## config.mk

```make
export PLATFORM = asap7
export DESIGN_NAME = fir_stream_ctrl
export DESIGN_NICKNAME = d
export VERILOG_FILES = /design/src/rtl/fir_pkg.sv /design/src/rtl/fir_tick_gen.sv /design/src/rtl/fir_stream_ctrl.sv
export SDC_FILE = /design/constraint.sdc
export NUM_CORES = 1
export LEC_CHECK = 0
export BUFFER_PORTS_ARGS = -buffer_cell BUFx2_ASAP7_75t_R
export CORE_UTILIZATION = 45
export CORNER = WC
export CTS_CLUSTER_SIZE = 16
export DETAILED_ROUTE_END_ITERATION = 12
export PLACE_DENSITY_LB_ADDON = 0.3
export SETUP_SLACK_MARGIN = 50.0
export SLEW_MARGIN = 20
export SYNTH_ARGS = -nofsm -noshare
export SYNTH_HDL_FRONTEND = slang
export SYNTH_HIERARCHICAL = 1
export SYNTH_MINIMUM_KEEP_SIZE = 0
export SYNTH_SLANG_ARGS = --single-unit
```

## constraint.sdc

```tcl
# times in ps, capacitances in fF
create_clock -name clk -period 1285 [get_ports clk]
set_clock_uncertainty 20 [all_clocks]
set_input_delay 128.5 -clock clk [delete_from_list [all_inputs] [get_ports clk]]
set_output_delay 128.5 -clock clk [all_outputs]
set_load 1 [all_outputs]
```

## src/rtl/fir_pkg.sv

```systemverilog
// Shared definitions for the FIR demo sequencing logic.
package fir_pkg;

    localparam int ROM_SEL_W    = 2;
    localparam int TAPS_DEFAULT = 16;

    typedef enum logic [1:0] {
        ST_IDLE  = 2'b00,
        ST_RUN   = 2'b01,
        ST_FLUSH = 2'b10
    } state_t;

endpackage

```

## src/rtl/fir_tick_gen.sv

```systemverilog
// Sample-rate divider: tick when the counter reaches div; clr restarts the period.
module fir_tick_gen #(
    parameter int DIV_W = 8
) (
    input  logic             clk,
    input  logic             rst,
    input  logic             clr,
    input  logic [DIV_W-1:0] div,
    output logic             tick
);

    logic [DIV_W-1:0] cnt;

    // >= rather than == so a div decrease below the current count still ticks.
    assign tick = (cnt >= div);

    always_ff @(posedge clk or posedge rst) begin
        if (rst) begin
            cnt <= '0;
        end else if (clr || tick) begin
            cnt <= '0;
        end else begin
            cnt <= cnt + 1'b1;
        end
    end

endmodule

```

## src/rtl/fir_stream_ctrl.sv

```systemverilog
// Sequencer for ROM fetch and FIR shift; flushes the delay line with zeros on a
// waveform change. Handshake-free: rom_en -> (1 cycle) -> fir_sample_en, fixed latency.
module fir_stream_ctrl
    import fir_pkg::*;
#(
    parameter int ADDR_W    = 10,
    parameter int ROM_DEPTH = 1024,
    parameter int DIV_W     = 8,
    parameter int TAPS      = TAPS_DEFAULT
) (
    input  logic                 clk,
    input  logic                 rst,
    input  logic                 en,
    input  logic [ROM_SEL_W-1:0] rom_sel,
    input  logic [DIV_W-1:0]     div,
    output logic [ROM_SEL_W-1:0] rom_sel_q,
    output logic [ADDR_W-1:0]    rom_addr,
    output logic                 rom_en,
    output logic                 fir_sample_en,
    output logic                 fir_zero,
    output logic                 fir_out_valid,
    output logic                 busy_flush
);

    localparam int                 CNT_W     = $clog2(TAPS + 1);
    localparam logic [CNT_W-1:0]   TAPS_CNT  = CNT_W'(TAPS);
    localparam logic [CNT_W-1:0]   TAPS_M1   = CNT_W'(TAPS - 1);
    localparam logic [ADDR_W-1:0]  ADDR_LAST = ADDR_W'(ROM_DEPTH - 1);

    state_t           state;
    logic [CNT_W-1:0] sample_cnt;
    logic [CNT_W-1:0] flush_cnt;
    logic             flush_d;
    logic             tick;
    logic             sel_change;
    logic             flush_done;
    logic             state_change;
    logic             sample_count_en;

    assign sel_change = (rom_sel != rom_sel_q);
    assign flush_done = tick && (flush_cnt == TAPS_M1);

    always_comb begin
        state_change = 1'b0;
        case (state)
            ST_IDLE:  state_change = en;
            ST_RUN:   state_change = !en || sel_change;
            ST_FLUSH: state_change = !en || flush_done;
            default:  state_change = 1'b1;
        endcase
    end

    // Only strobes belonging to the current RUN segment count toward valid;
    // a strobe landing after a state change sees a non-RUN state here.
    assign sample_count_en = fir_sample_en && !fir_zero && (state == ST_RUN)
                             && (sample_cnt != TAPS_CNT);

    fir_tick_gen #(
        .DIV_W (DIV_W)
    ) u_tick_gen (
        .clk  (clk),
        .rst  (rst),
        .clr  (state_change),
        .div  (div),
        .tick (tick)
    );

    always_ff @(posedge clk or posedge rst) begin
        if (rst) begin
            state         <= ST_IDLE;
            rom_sel_q     <= '0;
            rom_addr      <= '0;
            rom_en        <= 1'b0;
            fir_sample_en <= 1'b0;
            fir_zero      <= 1'b0;
            fir_out_valid <= 1'b0;
            busy_flush    <= 1'b0;
            sample_cnt    <= '0;
            flush_cnt     <= '0;
            flush_d       <= 1'b0;
        end else begin
            rom_en        <= 1'b0;
            flush_d       <= 1'b0;
            fir_sample_en <= rom_en || flush_d;
            fir_zero      <= flush_d;

            if (rom_en) begin
                rom_addr <= (rom_addr == ADDR_LAST) ? '0 : rom_addr + 1'b1;
            end

            if (sample_count_en) begin
                sample_cnt <= sample_cnt + 1'b1;
                if (sample_cnt == TAPS_M1) begin
                    fir_out_valid <= 1'b1;
                end
            end

            case (state)
                ST_IDLE: begin
                    rom_addr      <= '0;
                    sample_cnt    <= '0;
                    fir_out_valid <= 1'b0;
                    busy_flush    <= 1'b0;
                    if (en) begin
                        state     <= ST_RUN;
                        rom_sel_q <= rom_sel;
                    end
                end
                ST_RUN: begin
                    if (!en) begin
                        state         <= ST_IDLE;
                        rom_addr      <= '0;
                        sample_cnt    <= '0;
                        fir_out_valid <= 1'b0;
                    end else if (sel_change) begin
                        state         <= ST_FLUSH;
                        sample_cnt    <= '0;
                        flush_cnt     <= '0;
                        fir_out_valid <= 1'b0;
                        busy_flush    <= 1'b1;
                    end else if (tick) begin
                        rom_en <= 1'b1;
                    end
                end
                ST_FLUSH: begin
                    if (!en) begin
                        state         <= ST_IDLE;
                        rom_addr      <= '0;
                        sample_cnt    <= '0;
                        fir_out_valid <= 1'b0;
                        busy_flush    <= 1'b0;
                    end else if (tick) begin
                        flush_d <= 1'b1;
                        if (flush_cnt == TAPS_M1) begin
                            state      <= ST_RUN;
                            rom_sel_q  <= rom_sel;
                            rom_addr   <= '0;
                            sample_cnt <= '0;
                            busy_flush <= 1'b0;
                        end else begin
                            flush_cnt <= flush_cnt + 1'b1;
                        end
                    end
                end
                default: begin
                    state <= ST_IDLE;
                end
            endcase
        end
    end

endmodule

```

# Yosys cells after proc, flatten, opt, wreduce, memory -nomap -nowiden

Cells that the tools add are included.

Eq/ne operators: 17
Add/subtract/negate cells: 4
Magnitude comparators: 1
Reduce and logical (&&, ||, !) cells: 18
Muxes and demuxes: 52

Operators by type and width:

| kind                                                            | count |
|---|---|
| 10-bit two-way mux                                              | 6 |
| 5-bit two-way mux                                               | 11 |
| 10-bit case mux with 3 select lines                             | 1 |
| 2-bit two-way mux                                               | 10 |
| 1-bit two-way mux                                               | 16 |
| 5-bit case mux with 3 select lines                              | 1 |
| 2-bit != test, second input constant                            | 7 |
| 10-bit by 1-bit adder with 10-bit output, second input constant | 1 |
| 5-bit by 1-bit adder with 5-bit output, second input constant   | 2 |
| 10-bit == test, second input constant                           | 1 |
| 5-bit by 4-bit == test with 1-bit output, second input constant | 2 |
| 5-bit case mux with 2 select lines                              | 1 |
| 5-bit AND reduction                                             | 2 |
| 3-bit != test, second input constant                            | 3 |
| 1-bit case mux with 3 select lines                              | 3 |
| 8-bit by 1-bit adder with 8-bit output, second input constant   | 1 |
| 8-bit greater-or-equal comparator                               | 1 |
| 8-bit two-way mux                                               | 1 |
| 2-bit case mux with 3 select lines                              | 1 |
| 6-bit AND reduction                                             | 1 |
| 5-bit != test, second input constant                            | 1 |
| 1-bit logical AND                                               | 4 |
| 1-bit logical OR                                                | 4 |
| 2-bit case mux with 2 select lines                              | 1 |
| other kinds (8)                                                 | 10 |

Input bits: 13
Output and inout port bits: 17
Bits in registers: 38
Word-level logic and storage cells: 104

# Logic depth before layout (Yosys ltp)

Gate-level depths: netlist of run 1.

Word-level depth: 9
Mapped depth: 11
Gate-level depth less buffers: 10

# Cells and area by module

Netlist of run 1, hierarchy kept.

By module, submodules not included:

| module          | sequential area each (um^2) | area each (um^2) | instances | cells each |
|---|---|---|---|---|
| fir_stream_ctrl | 11.372                      | 22.993           | 1         | 157 |
| fir_tick_gen    | 3.033                       | 7.742            | 1         | 50 |

# Worst setup path before layout of run 1

OpenSTA, ideal clock, no wires.

Path kind: register to register
From: reg u_tick_gen.cnt[5]
To: reg u_tick_gen.cnt[3]
Required time: 1253.4 ps
Buffers on the path: 1
Arrival time: 567.5 ps
Cell stages (with the launch flop): 12
Path slack: 685.8 ps
Cell sequence: DFFASRHQNx1 OA22x2 OR4x1 OA211x2 BUFx6f NAND2x1 INVx1 OR4x2 AND3x1 AOI211x1 INVx1 AND5x1

Cells in the longest elaborated chain, start to end: 6

Ends and longest elaborated chain:

| item                               | line                  | RTL |
|---|---|---|
| start: declaration                 | fir_tick_gen.sv:12    | `logic [DIV_W-1:0] cnt;` |
| start signal: assignment           | fir_tick_gen.sv:23    | `cnt <= cnt + 1'b1;` |
| 8-bit greater-or-equal comparator  | fir_tick_gen.sv:15    | `assign tick = (cnt >= div);` |
| via tick                           | fir_stream_ctrl.sv:34 | `logic tick;` |
| 1-bit logical AND                  | fir_stream_ctrl.sv:41 | `assign flush_done = tick && (flush_cnt == TAPS_M1);` |
| 1-bit logical OR                   | fir_stream_ctrl.sv:48 | `ST_FLUSH: state_change = !en \|\| flush_done;` |
| 1-bit case mux with 3 select lines | fir_stream_ctrl.sv:45 | `case (state)` |
| via state_change                   | fir_stream_ctrl.sv:37 | `logic state_change;` |
| 1-bit logical OR                   | fir_tick_gen.sv:20    | `end else if (clr \|\| tick) begin` |
| 8-bit two-way mux                  | fir_tick_gen.sv:20    |  |

The timed path passes the listed nets, and every way through them passes these cells.
A chain may end at the register's enable or synchronous reset.

# Final worst setup path of run 1

From: reg u_tick_gen.cnt[5]
To: reg u_tick_gen.cnt[4]

Same word-level chain as after synthesis.

==> flow_summary.ini, run 1 <==
[global_route]
grt_pass1_wl_um = 874
grt_overflow = 0
grt_max_degree = 31
grt_pass1_vias = 1939
m4_usage = 0.0210
grt-busiest-layer = M3
grt_use_m3 = 0.133
grt_use_total = 0.0622
use_m2 = 0.128

[setup_path]
crit_required_ps = 1346
crit_type = reg2reg
r2r_slack_ps = 653
slowest_stage = DFFASRHQNx1
r2r_cells = 10
startpoint = u_tick_gen/cnt[5]
crit_arrival_ps = 694
crit_chain = AND2x2 -> OR5x1 -> AO21x1 -> NAND2x1 -> INVx1 -> OR4x2 -> AND3x1 -> AOI211x1 -> INVx1 -> AND5x1
critPathLaunchType = flip-flop
r2r-start = u_tick_gen/cnt[5]
critPathMostFrequentCell = INVx1
end_kind = flip-flop
timing.rr.end = u_tick_gen/cnt[4]
path_max_fanout = 9
slowest_delay_ps = 135
cp-endpoint = u_tick_gen/cnt[4]

[timing]
rsz0062_at_grt = false
max-slew-margin-rel = 0.355
max_slew.worst_pin.slew_ps = 206
clock.fmax_mhz = 1580
tns_ps = 0
slew_viol_final = 0
finalCritPeriodShare = 0.492
setup_viol = 0
hold_viol = 0
min_period_ps = 632

[cts]
cts_tree = built
clock_sinks = 38
postCtsSetupRepairBufs = 0
cts_root_buffer = BUFx2
postCtsHoldBufs = 0
h-tree-depth = 2
cts_buffers = 5
insertion_delay_ps = 79
cts_buffer_depth = 2
path_clk_slew_ps = 49
cts_resized = 0

[drt]
avgViaCountPerCell = 6.27
drc_errors = 0
drtPass1Iterations = 4
wl_per_cell_um = 1.53
totalWireLength_um = 511
route.vias.total = 2102
drt_iter0_drc = 34
drtAntennaViolNets = 0

[logic_synthesis]
async_flop_share = 1.00
ys_top_cells_by_area = DFFASRHQNx1 47%, INVx1 4.4%, XOR2x2 4.2%
synth_ff_type = DFFASRHQNx1
avgSynthCellArea_um2 = 0.148
synth_top_area_share = 0.469
synth.distinct_cells = 36
synth_common_cells = 38 x DFFASRHQNx1, 31 x INVx1, 14 x NAND2x1
syn_area_um2 = 30.7
synth.most_common_cell = DFFASRHQNx1
yosysSeqAreaShare = 0.469
synth_seq_cells = 38
syn_inst = 207
yosysTopAreaCell = DFFASRHQNx1
yosys_warnings = 33

[placement]
port-buffer-count = 29
place.gp.congestion = 0.535
post-dp-hpwl_um = 389

[hold_path]
hold_class = in2async

[floorplan]
die_area_um2 = 105
core.rowCount = 30
top_level_ports = 30
die_h_um = 10.3
initial_utilization = 0.462
die_w_um = 10.3
core_area_um2 = 66.5

[pwr]
peakVddDrop_uv = 490
p_leak_nw = 361
power_density_nw_per_um2 = 1580

[cells_and_area]
drive_above_1_share = 0.302
utilization = 0.548
area_delta_synth_final_pct = 18.5
antenna_cells = 0
nets = 288

[job]
drv_cap = 0

[outcome]
status = finished clean
-- final cells by class --
| type | count | area [um^2] |
|---|---|---|
| repair buffers | 29 | 2.11 |
| clock buffers | 6 | 0.539 |
| inverters | 31 | 1.37 |
| clock inverters | 1 | 0.0729 |
| fillers | 369 | 30.1 |
| tie cells | 38 | 1.66 |
| flip-flops and latches | 38 | 14.4 |
| well taps | 60 | 1.75 |
| multi-input cells | 132 | 14.5 |
-- layout by cell type (no fill, tap or decap), types with 8 or more instances in the layout --
| cell type | netlist | layout |
|---|---|---|
| OA21x2 | 10 | 10 |
| BUFx2 | 2 | 34 |
| AO21x1 | 9 | 9 |
| AND2x2 | 12 | 12 |
| INVx1 | 31 | 30 |
| OR3x1 | 8 | 8 |
| TIEHIx1 | 2 | 38 |
| NAND2x1 | 14 | 14 |
| XOR2x2 | 8 | 8 |
| DFFASRHQNx1 | 38 | 38 |
| AND3x1 | 13 | 13 |
-- layer usage --
layer | wire (um) | part of all wire | vias to the layer above
M4 | 34 | 0.067 | 27
M7 | 0 | 0 | -
M5 | 15 | 0.029 | 0
M6 | 0 | 0 | 0
M2 | 185 | 0.36 | 1169
M3 | 276 | 0.54 | 97
M1 | - | - | 809
-- cell families (layout without fill, tap and decap cells) --
logic type,after synthesis,in the layout,synth area share
other cells,2,38,0.00285
compound gates,40,40,0.156
fa+ha+maj,1,1,0.00427
xor+xnor,14,14,0.0745
simple gates,77,77,0.237
flops,38,38,0.469
buf+inv,35,67,0.0565
-- worst min path at each step --
stage / startpoint / cells past startpoint / slack, ps / end
floorplan: flush_d / 1 / 58 / fir_zero
detailed placement: flush_d / 1 / 59 / fir_sample_en
finish: rst / 2 / 47 / u_tick_gen/cnt[2]
CTS: rst / 2 / 46 / u_tick_gen/cnt[0]
global placement: flush_d / 1 / 58 / fir_zero
global route: rst / 2 / 46 / u_tick_gen/cnt[0]
-- metrics by stage --
stage | instances | total power, mW | worst slack, ps | hold WS, ps | area (um^2)
after CTS | 335 | 0.0580 | 655 | 45.9 | 36.4
after floorplan | 243 | 0.0403 | 686 | 57.6 | 32.3
after global placement | 328 | 0.0441 | 643 | 58.3 | 35.8
after global routing | 335 | 0.0600 | 633 | 45.9 | 36.4
final | 335 | 0.0576 | 653 | 46.9 | 36.4
after detailed placement | 328 | 0.0442 | 635 | 59.4 | 35.8
-- registers in the layout, summed over array words and instances, names as in the netlist --
| register | count |
|---|---|
| rom_addr | 10 |
| u_tick_gen/cnt | 8 |
| flush_cnt | 5 |
| sample_cnt | 5 |
| rom_sel_q | 2 |
| state | 2 |
| busy_flush | 1 |
| fir_out_valid | 1 |
| fir_sample_en | 1 |
| fir_zero | 1 |
| flush_d | 1 |
| rom_en | 1 |
-- where the power goes --
part	total (mW)	internal (mW)	switching, mW
clock network	0.0140	0.00543	0.00857
logic	0.0199	0.00881	0.0108
registers	0.0237	0.0202	0.00347
total	0.0576	0.0344	0.0228
-- worst max-delay path, delay by kind of cell (launching register included) --
family          cells  cell delay (ps)
simple gates        6              336
buf+inv             2               58
flops               1              135
compound gates      2               84
Power figures use the tool's default switching activity.
==> run 2, diff against run 1 <==
ABC_AREA = 1   (was not set)
clock period = 600 ps   (was 1285 ps; I/O delays follow)
==> flow_summary.ini, run 2 <==
[cts]
path_clk_slew_ps = 53
cts_buffer_depth = 2
h-tree-depth = 2
cts_tree = built
clock_sinks = 38
cts_buffers = 5
insertion_delay_ps = 78
cts_root_buffer = BUFx2

[cells_and_area]
area_delta_synth_final_pct = 18.0
top_regs = rom_addr: 10 flops, u_tick_gen/cnt: 8 flops
nets = 362
top_register = rom_addr
antenna_cells = 0
largest_reg_flops = 10
drive_above_1_share = 0.329
final_common_cell = INVx1
layout_common_cells = 50 x INVx1, 41 x BUFx2, 38 x DFFASRHQNx1, 38 x TIEHIx1, 26 x NOR2x1

[timing]
finalCritPeriodShare = 0.885
setup_viol = 0
hold_viol = 0
max_slew.worst_pin.slew_ps = 198
tns_ps = 0
slew_viol_final = 0
min_period_ps = 531
max-slew-margin-rel = 0.381
clock.fmax_mhz = 1880
rsz0062_at_grt = false

[setup_path]
crit_chain = XOR2x1 -> NAND2x1 -> INVx1 -> AOI21x1 -> NAND2x1 -> INVx2 -> OAI21x1 -> BUFx2 -> NAND3x2 -> INVx4 -> NOR2x2
path_max_fanout = 7
slowest_delay_ps = 127
critPathMostFrequentCell = NAND2x1
crit_type = reg2reg
critPathLaunchType = flip-flop
slowest_stage = DFFASRHQNx1
crit_required_ps = 633
crit_arrival_ps = 563
end_kind = flip-flop

[logic_synthesis]
yosys_warnings = 33
synth_simple_gate_area_frac = 0.302
synthAdderAreaFrac = 0.00689
async_flop_share = 1.00
synth_comb_area_leader = simple AND/OR/NAND/NOR gates
synth-xor-area-share = 0.101
synth.most_common_cell = INVx1
synth-compound-area-share = 0.135
syn_area_um2 = 38.1
synth.distinct_cells = 31
synth_top_area_share = 0.378
yosysSeqAreaShare = 0.378
ys_top_cells_by_area = DFFASRHQNx1 38%, XOR2x2 7.6%, INVx1 6.0%
yosysTopAreaCell = DFFASRHQNx1
synth_common_cells = 52 x INVx1, 38 x DFFASRHQNx1, 26 x NOR2x1
synth_seq_cells = 38
avgSynthCellArea_um2 = 0.140
syn_inst = 271
synth_ff_type = DFFASRHQNx1

[global_route]
grt_overflow = 0
grt_pass1_wl_um = 949
grt_pass1_vias = 2226
grt_max_degree = 31
grt_use_total = 0.0582

[drt]
route.vias.total = 2247
wl_per_cell_um = 1.30
drtAntennaViolNets = 0
drc_errors = 0
avgViaCountPerCell = 5.40
m2_length_um = 210
totalWireLength_um = 542
drtPass1Iterations = 2
dr_wl_m4_um = 37
dr_wl_m3_um = 275
drt_iter0_drc = 39

[job]
drv_cap = 0

[pwr]
power_density_nw_per_um2 = 3920
power_uw = 176
p_leak_nw = 455
peakVddDrop_uv = 1560

[placement]
place.gp.congestion = 0.534
post-dp-hpwl_um = 441
port-buffer-count = 29

[floorplan]
initial_utilization = 0.468
top_level_ports = 30
core.rowCount = 33
die_h_um = 11.2
die_w_um = 11.2
die_area_um2 = 125
core_area_um2 = 81.3

[hold_path]
hold_class = in2async

[outcome]
status = finished clean
run 2: worst max-delay path, delay by kind of cell (launching register included):
family                    cells  cell delay (ps)
DFF                           1              127
xor gates and xnor gates      1               51
buffers and inverters         4              125
and+or+nand+nor               4              126
AOI/OAI and AO/OA             2               55
run 2: final cells by class:
cell class              instances  area, um^2
tie cells                      38        1.66
repair buffers                 36        2.62
multi-input cells             173        20.8
clock inverters                 1      0.0729
clock buffers                   7       0.773
flip-flops and latches         38        14.4
well taps                      66        1.92
inverters                      57        2.70
fillers                       458        36.4
run 2: per-stage QoR:
stage                     worst slack [ps]  hold WS [ps]  cell area (um^2)  instances   util
after global placement                78.3          60.3              43.8        404  0.538
final                                 69.3          7.21              44.9        416  0.552
after global routing                  50.9          6.01              44.9        416  0.552
after CTS                             60.3          5.49              44.8        415  0.551
after detailed placement              68.1          60.5              43.8        404  0.538
after floorplan                       59.9          38.0              39.6        307      -
run 2: timing repair:
action / 4_1_cts / 5_1_grt
hold endpoints to repair: 10 / 0
setup buffers: 0 / 1
gates resized for setup: 0 / 1
setup endpoints to repair: 0 / 13
hold buffers: 3 / 0
run 2: cells by family (layout without fill, tap and decap cells):
kind of cell | count (synthesis) | count (layout)
AND/OR/NAND/NOR | 102 | 102
buffers and inverters | 58 | 101
AO/OA/AOI/OAI | 45 | 45
flip-flops | 38 | 38
XOR/XNOR | 24 | 24
adder cells (fa/ha/maj) | 2 | 2
other | 2 | 38
run 2: path summary, 6_finish.rpt:
| kind | startpoint | end | slack (ps) | cells after the start |
|---|---|---|---|---|
| worst max-delay path | u_tick_gen/cnt[6] | rom_addr[6] | 69 | 11 |
| worst min-delay path | rst | u_tick_gen/cnt[4] | 7 | 3 |
| worst max register to register | u_tick_gen/cnt[6] | rom_addr[6] | 69 | 11 |
| worst min register to register | flush_d | fir_sample_en | 58 | 1 |
| max in group asynchronous | rst | rom_en | 477 | 3 |
| min in group clk | rom_sel[1] | rom_sel_q[1] | 17 | 4 |
run 2: where the power goes:
| group | total, mW | leakage [nW] | switching [mW] | internal (mW) |
|---|---|---|---|---|
| clock | 0.0371 | 14.3 | 0.0189 | 0.0182 |
| combinational | 0.0867 | 369 | 0.0551 | 0.0312 |
| sequential | 0.0522 | 71.4 | 0.00743 | 0.0447 |
run 2: per-layer routing:
layer / vias to the layer above / part of all wire / global-route usage
M1: 937 / - / -
M2: 1211 / 0.39 / 0.129
M3: 76 / 0.51 / 0.118
M4: 23 / 0.068 / 0.0185
M5: 0 / 0.035 / 0.0179
M6: 0 / 0 / 0
M7: - / 0 / 0
==> run 3, diff against run 2 <==
CORE_UTILIZATION = 55   (was 45)
==> flow_summary.ini, run 3 (same netlist as run 2, synthesis figures left out) <==
[cells_and_area]
antenna_cells = 0
nFillCells = 348
nets = 363
final_common_cell = INVx1
drive_above_1_share = 0.329
finalNonFillerCells = 410
top_register = rom_addr
utilization = 0.669
largest_reg_flops = 10
top_regs = rom_addr: 10 flops, u_tick_gen/cnt: 8 flops
layout_common_cells = 50 x INVx1, 42 x BUFx2, 38 x DFFASRHQNx1, 38 x TIEHIx1, 26 x NOR2x1
area_delta_synth_final_pct = 17.5
final_design_area_no_fill_um2 = 44.7

[drt]
avgViaCountPerCell = 5.61
totalWireLength_um = 531
drtPass1Iterations = 2
drt_iter0_drc = 32
route.vias.total = 2302
wl_per_cell_um = 1.30
drtAntennaViolNets = 0
drc_errors = 0

[floorplan]
top_level_ports = 30
core.rowCount = 30
die_w_um = 10.3
initial_utilization = 0.569
die_area_um2 = 106
core_area_um2 = 66.9
die_h_um = 10.3

[pwr]
p_leak_nw = 455
peakVddDrop_uv = 1820
power_uw = 174
power_density_nw_per_um2 = 3900

[global_route]
grt_overflow = 0
grt_pass1_wl_um = 950
grt_use_total = 0.0666
grt_pass1_vias = 2253
grt_max_degree = 31

[cts]
cts_buffers = 5
path_clk_slew_ps = 50
cts_buffer_depth = 2
clock_sinks = 38
h-tree-depth = 2
cts_root_buffer = BUFx2
insertion_delay_ps = 76
cts_tree = built

[placement]
place_ws_ps = 67.0
dp.cells = 398
place.gp.congestion = 0.526
port-buffer-count = 29
dpl-instance-area_um2 = 43.6
post-dp-hpwl_um = 443

[hold_path]
hold_class = in2async

[setup_path]
path_max_fanout = 7
crit_arrival_ps = 556
slowest_delay_ps = 125
r2r_slack_ps = 74
crit_type = reg2reg
path_buf_inv = 3
crit_chain = XOR2x2 -> NAND2x1 -> NOR2x1 -> OAI21x1 -> NAND2x1 -> INVx2 -> OAI21x1 -> BUFx2 -> NAND3x2 -> INVx4 -> NOR2x2
slowest_stage = DFFASRHQNx1
r2r-start = u_tick_gen/cnt[5]
crit_required_ps = 630
crit_family = simple AND/OR/NAND/NOR gates
startpoint = u_tick_gen/cnt[5]
r2r_cells = 11
critPathLaunchType = flip-flop
timing.rr.end = rom_addr[8]
end_kind = flip-flop

[timing]
slew_viol_final = 0
setup_ws_ps = 74.0
finalCritPeriodShare = 0.877
rsz0062_at_grt = false
hold_ws_ps = 7.18
hold_viol = 0
max_slew.worst_pin.slew_ps = 195
clock.fmax_mhz = 1900
min_period_ps = 526
max-slew-margin-rel = 0.391
tns_ps = 0
setup_viol = 0

[job]
drv_cap = 0

[outcome]
status = finished clean
## run 3: worst max path at each step
stage	to	cells past startpoint	slack, ps
final	rom_addr[8]	11	74
after global routing	rom_addr[8]	11	53
after CTS	rom_addr[6]	11	60
after detailed placement	rom_addr[8]	11	67
after global placement	rom_addr[6]	11	78
after floorplan	u_tick_gen/cnt[0]	11	60
## run 3: tightest hold or removal path, cell delays in order
cell   delay [ps]
BUFx2          23
BUFx2          29
INVx1          48
## run 3: repair_timing
action                                  in CTS  in global routing
hold buffers                                 3                  0
resized for setup                            0                  1
endpoints found under the setup margin       0                  8
hold endpoints to repair                    10                  0
setup buffers                                0                  2
## run 3: cell type report
| class | count | area [um^2] | share of cell area |
|---|---|---|---|
| flip-flops and latches | 38 | 14.4 | 0.322 |
| tie cells | 38 | 1.66 | 0.0371 |
| clock buffers | 7 | 0.773 | 0.0173 |
| inverters | 57 | 2.70 | 0.0603 |
| well taps | 60 | 1.75 | 0.0391 |
| repair buffers | 37 | 2.70 | 0.0603 |
| multi-input cells | 173 | 20.8 | 0.464 |
## run 3: power breakdown
group	total (mW)	internal, mW	switching (mW)	leakage [nW]
logic	0.0872	0.0312	0.0556	371
clock network	0.0353	0.0176	0.0177	13.2
registers	0.0520	0.0447	0.00719	71.4
total	0.174	0.0935	0.0805	455
## run 3: per-layer routing
layer	vias to the layer above	wire, um	track usage	part of all wire
M6	0	0	0	0
M5	0	17	0.0218	0.032
M2	1263	211	0.147	0.40
M1	939	-	-	-
M7	-	0	0	0
M3	81	270	0.134	0.51
M4	19	31	0.0213	0.058
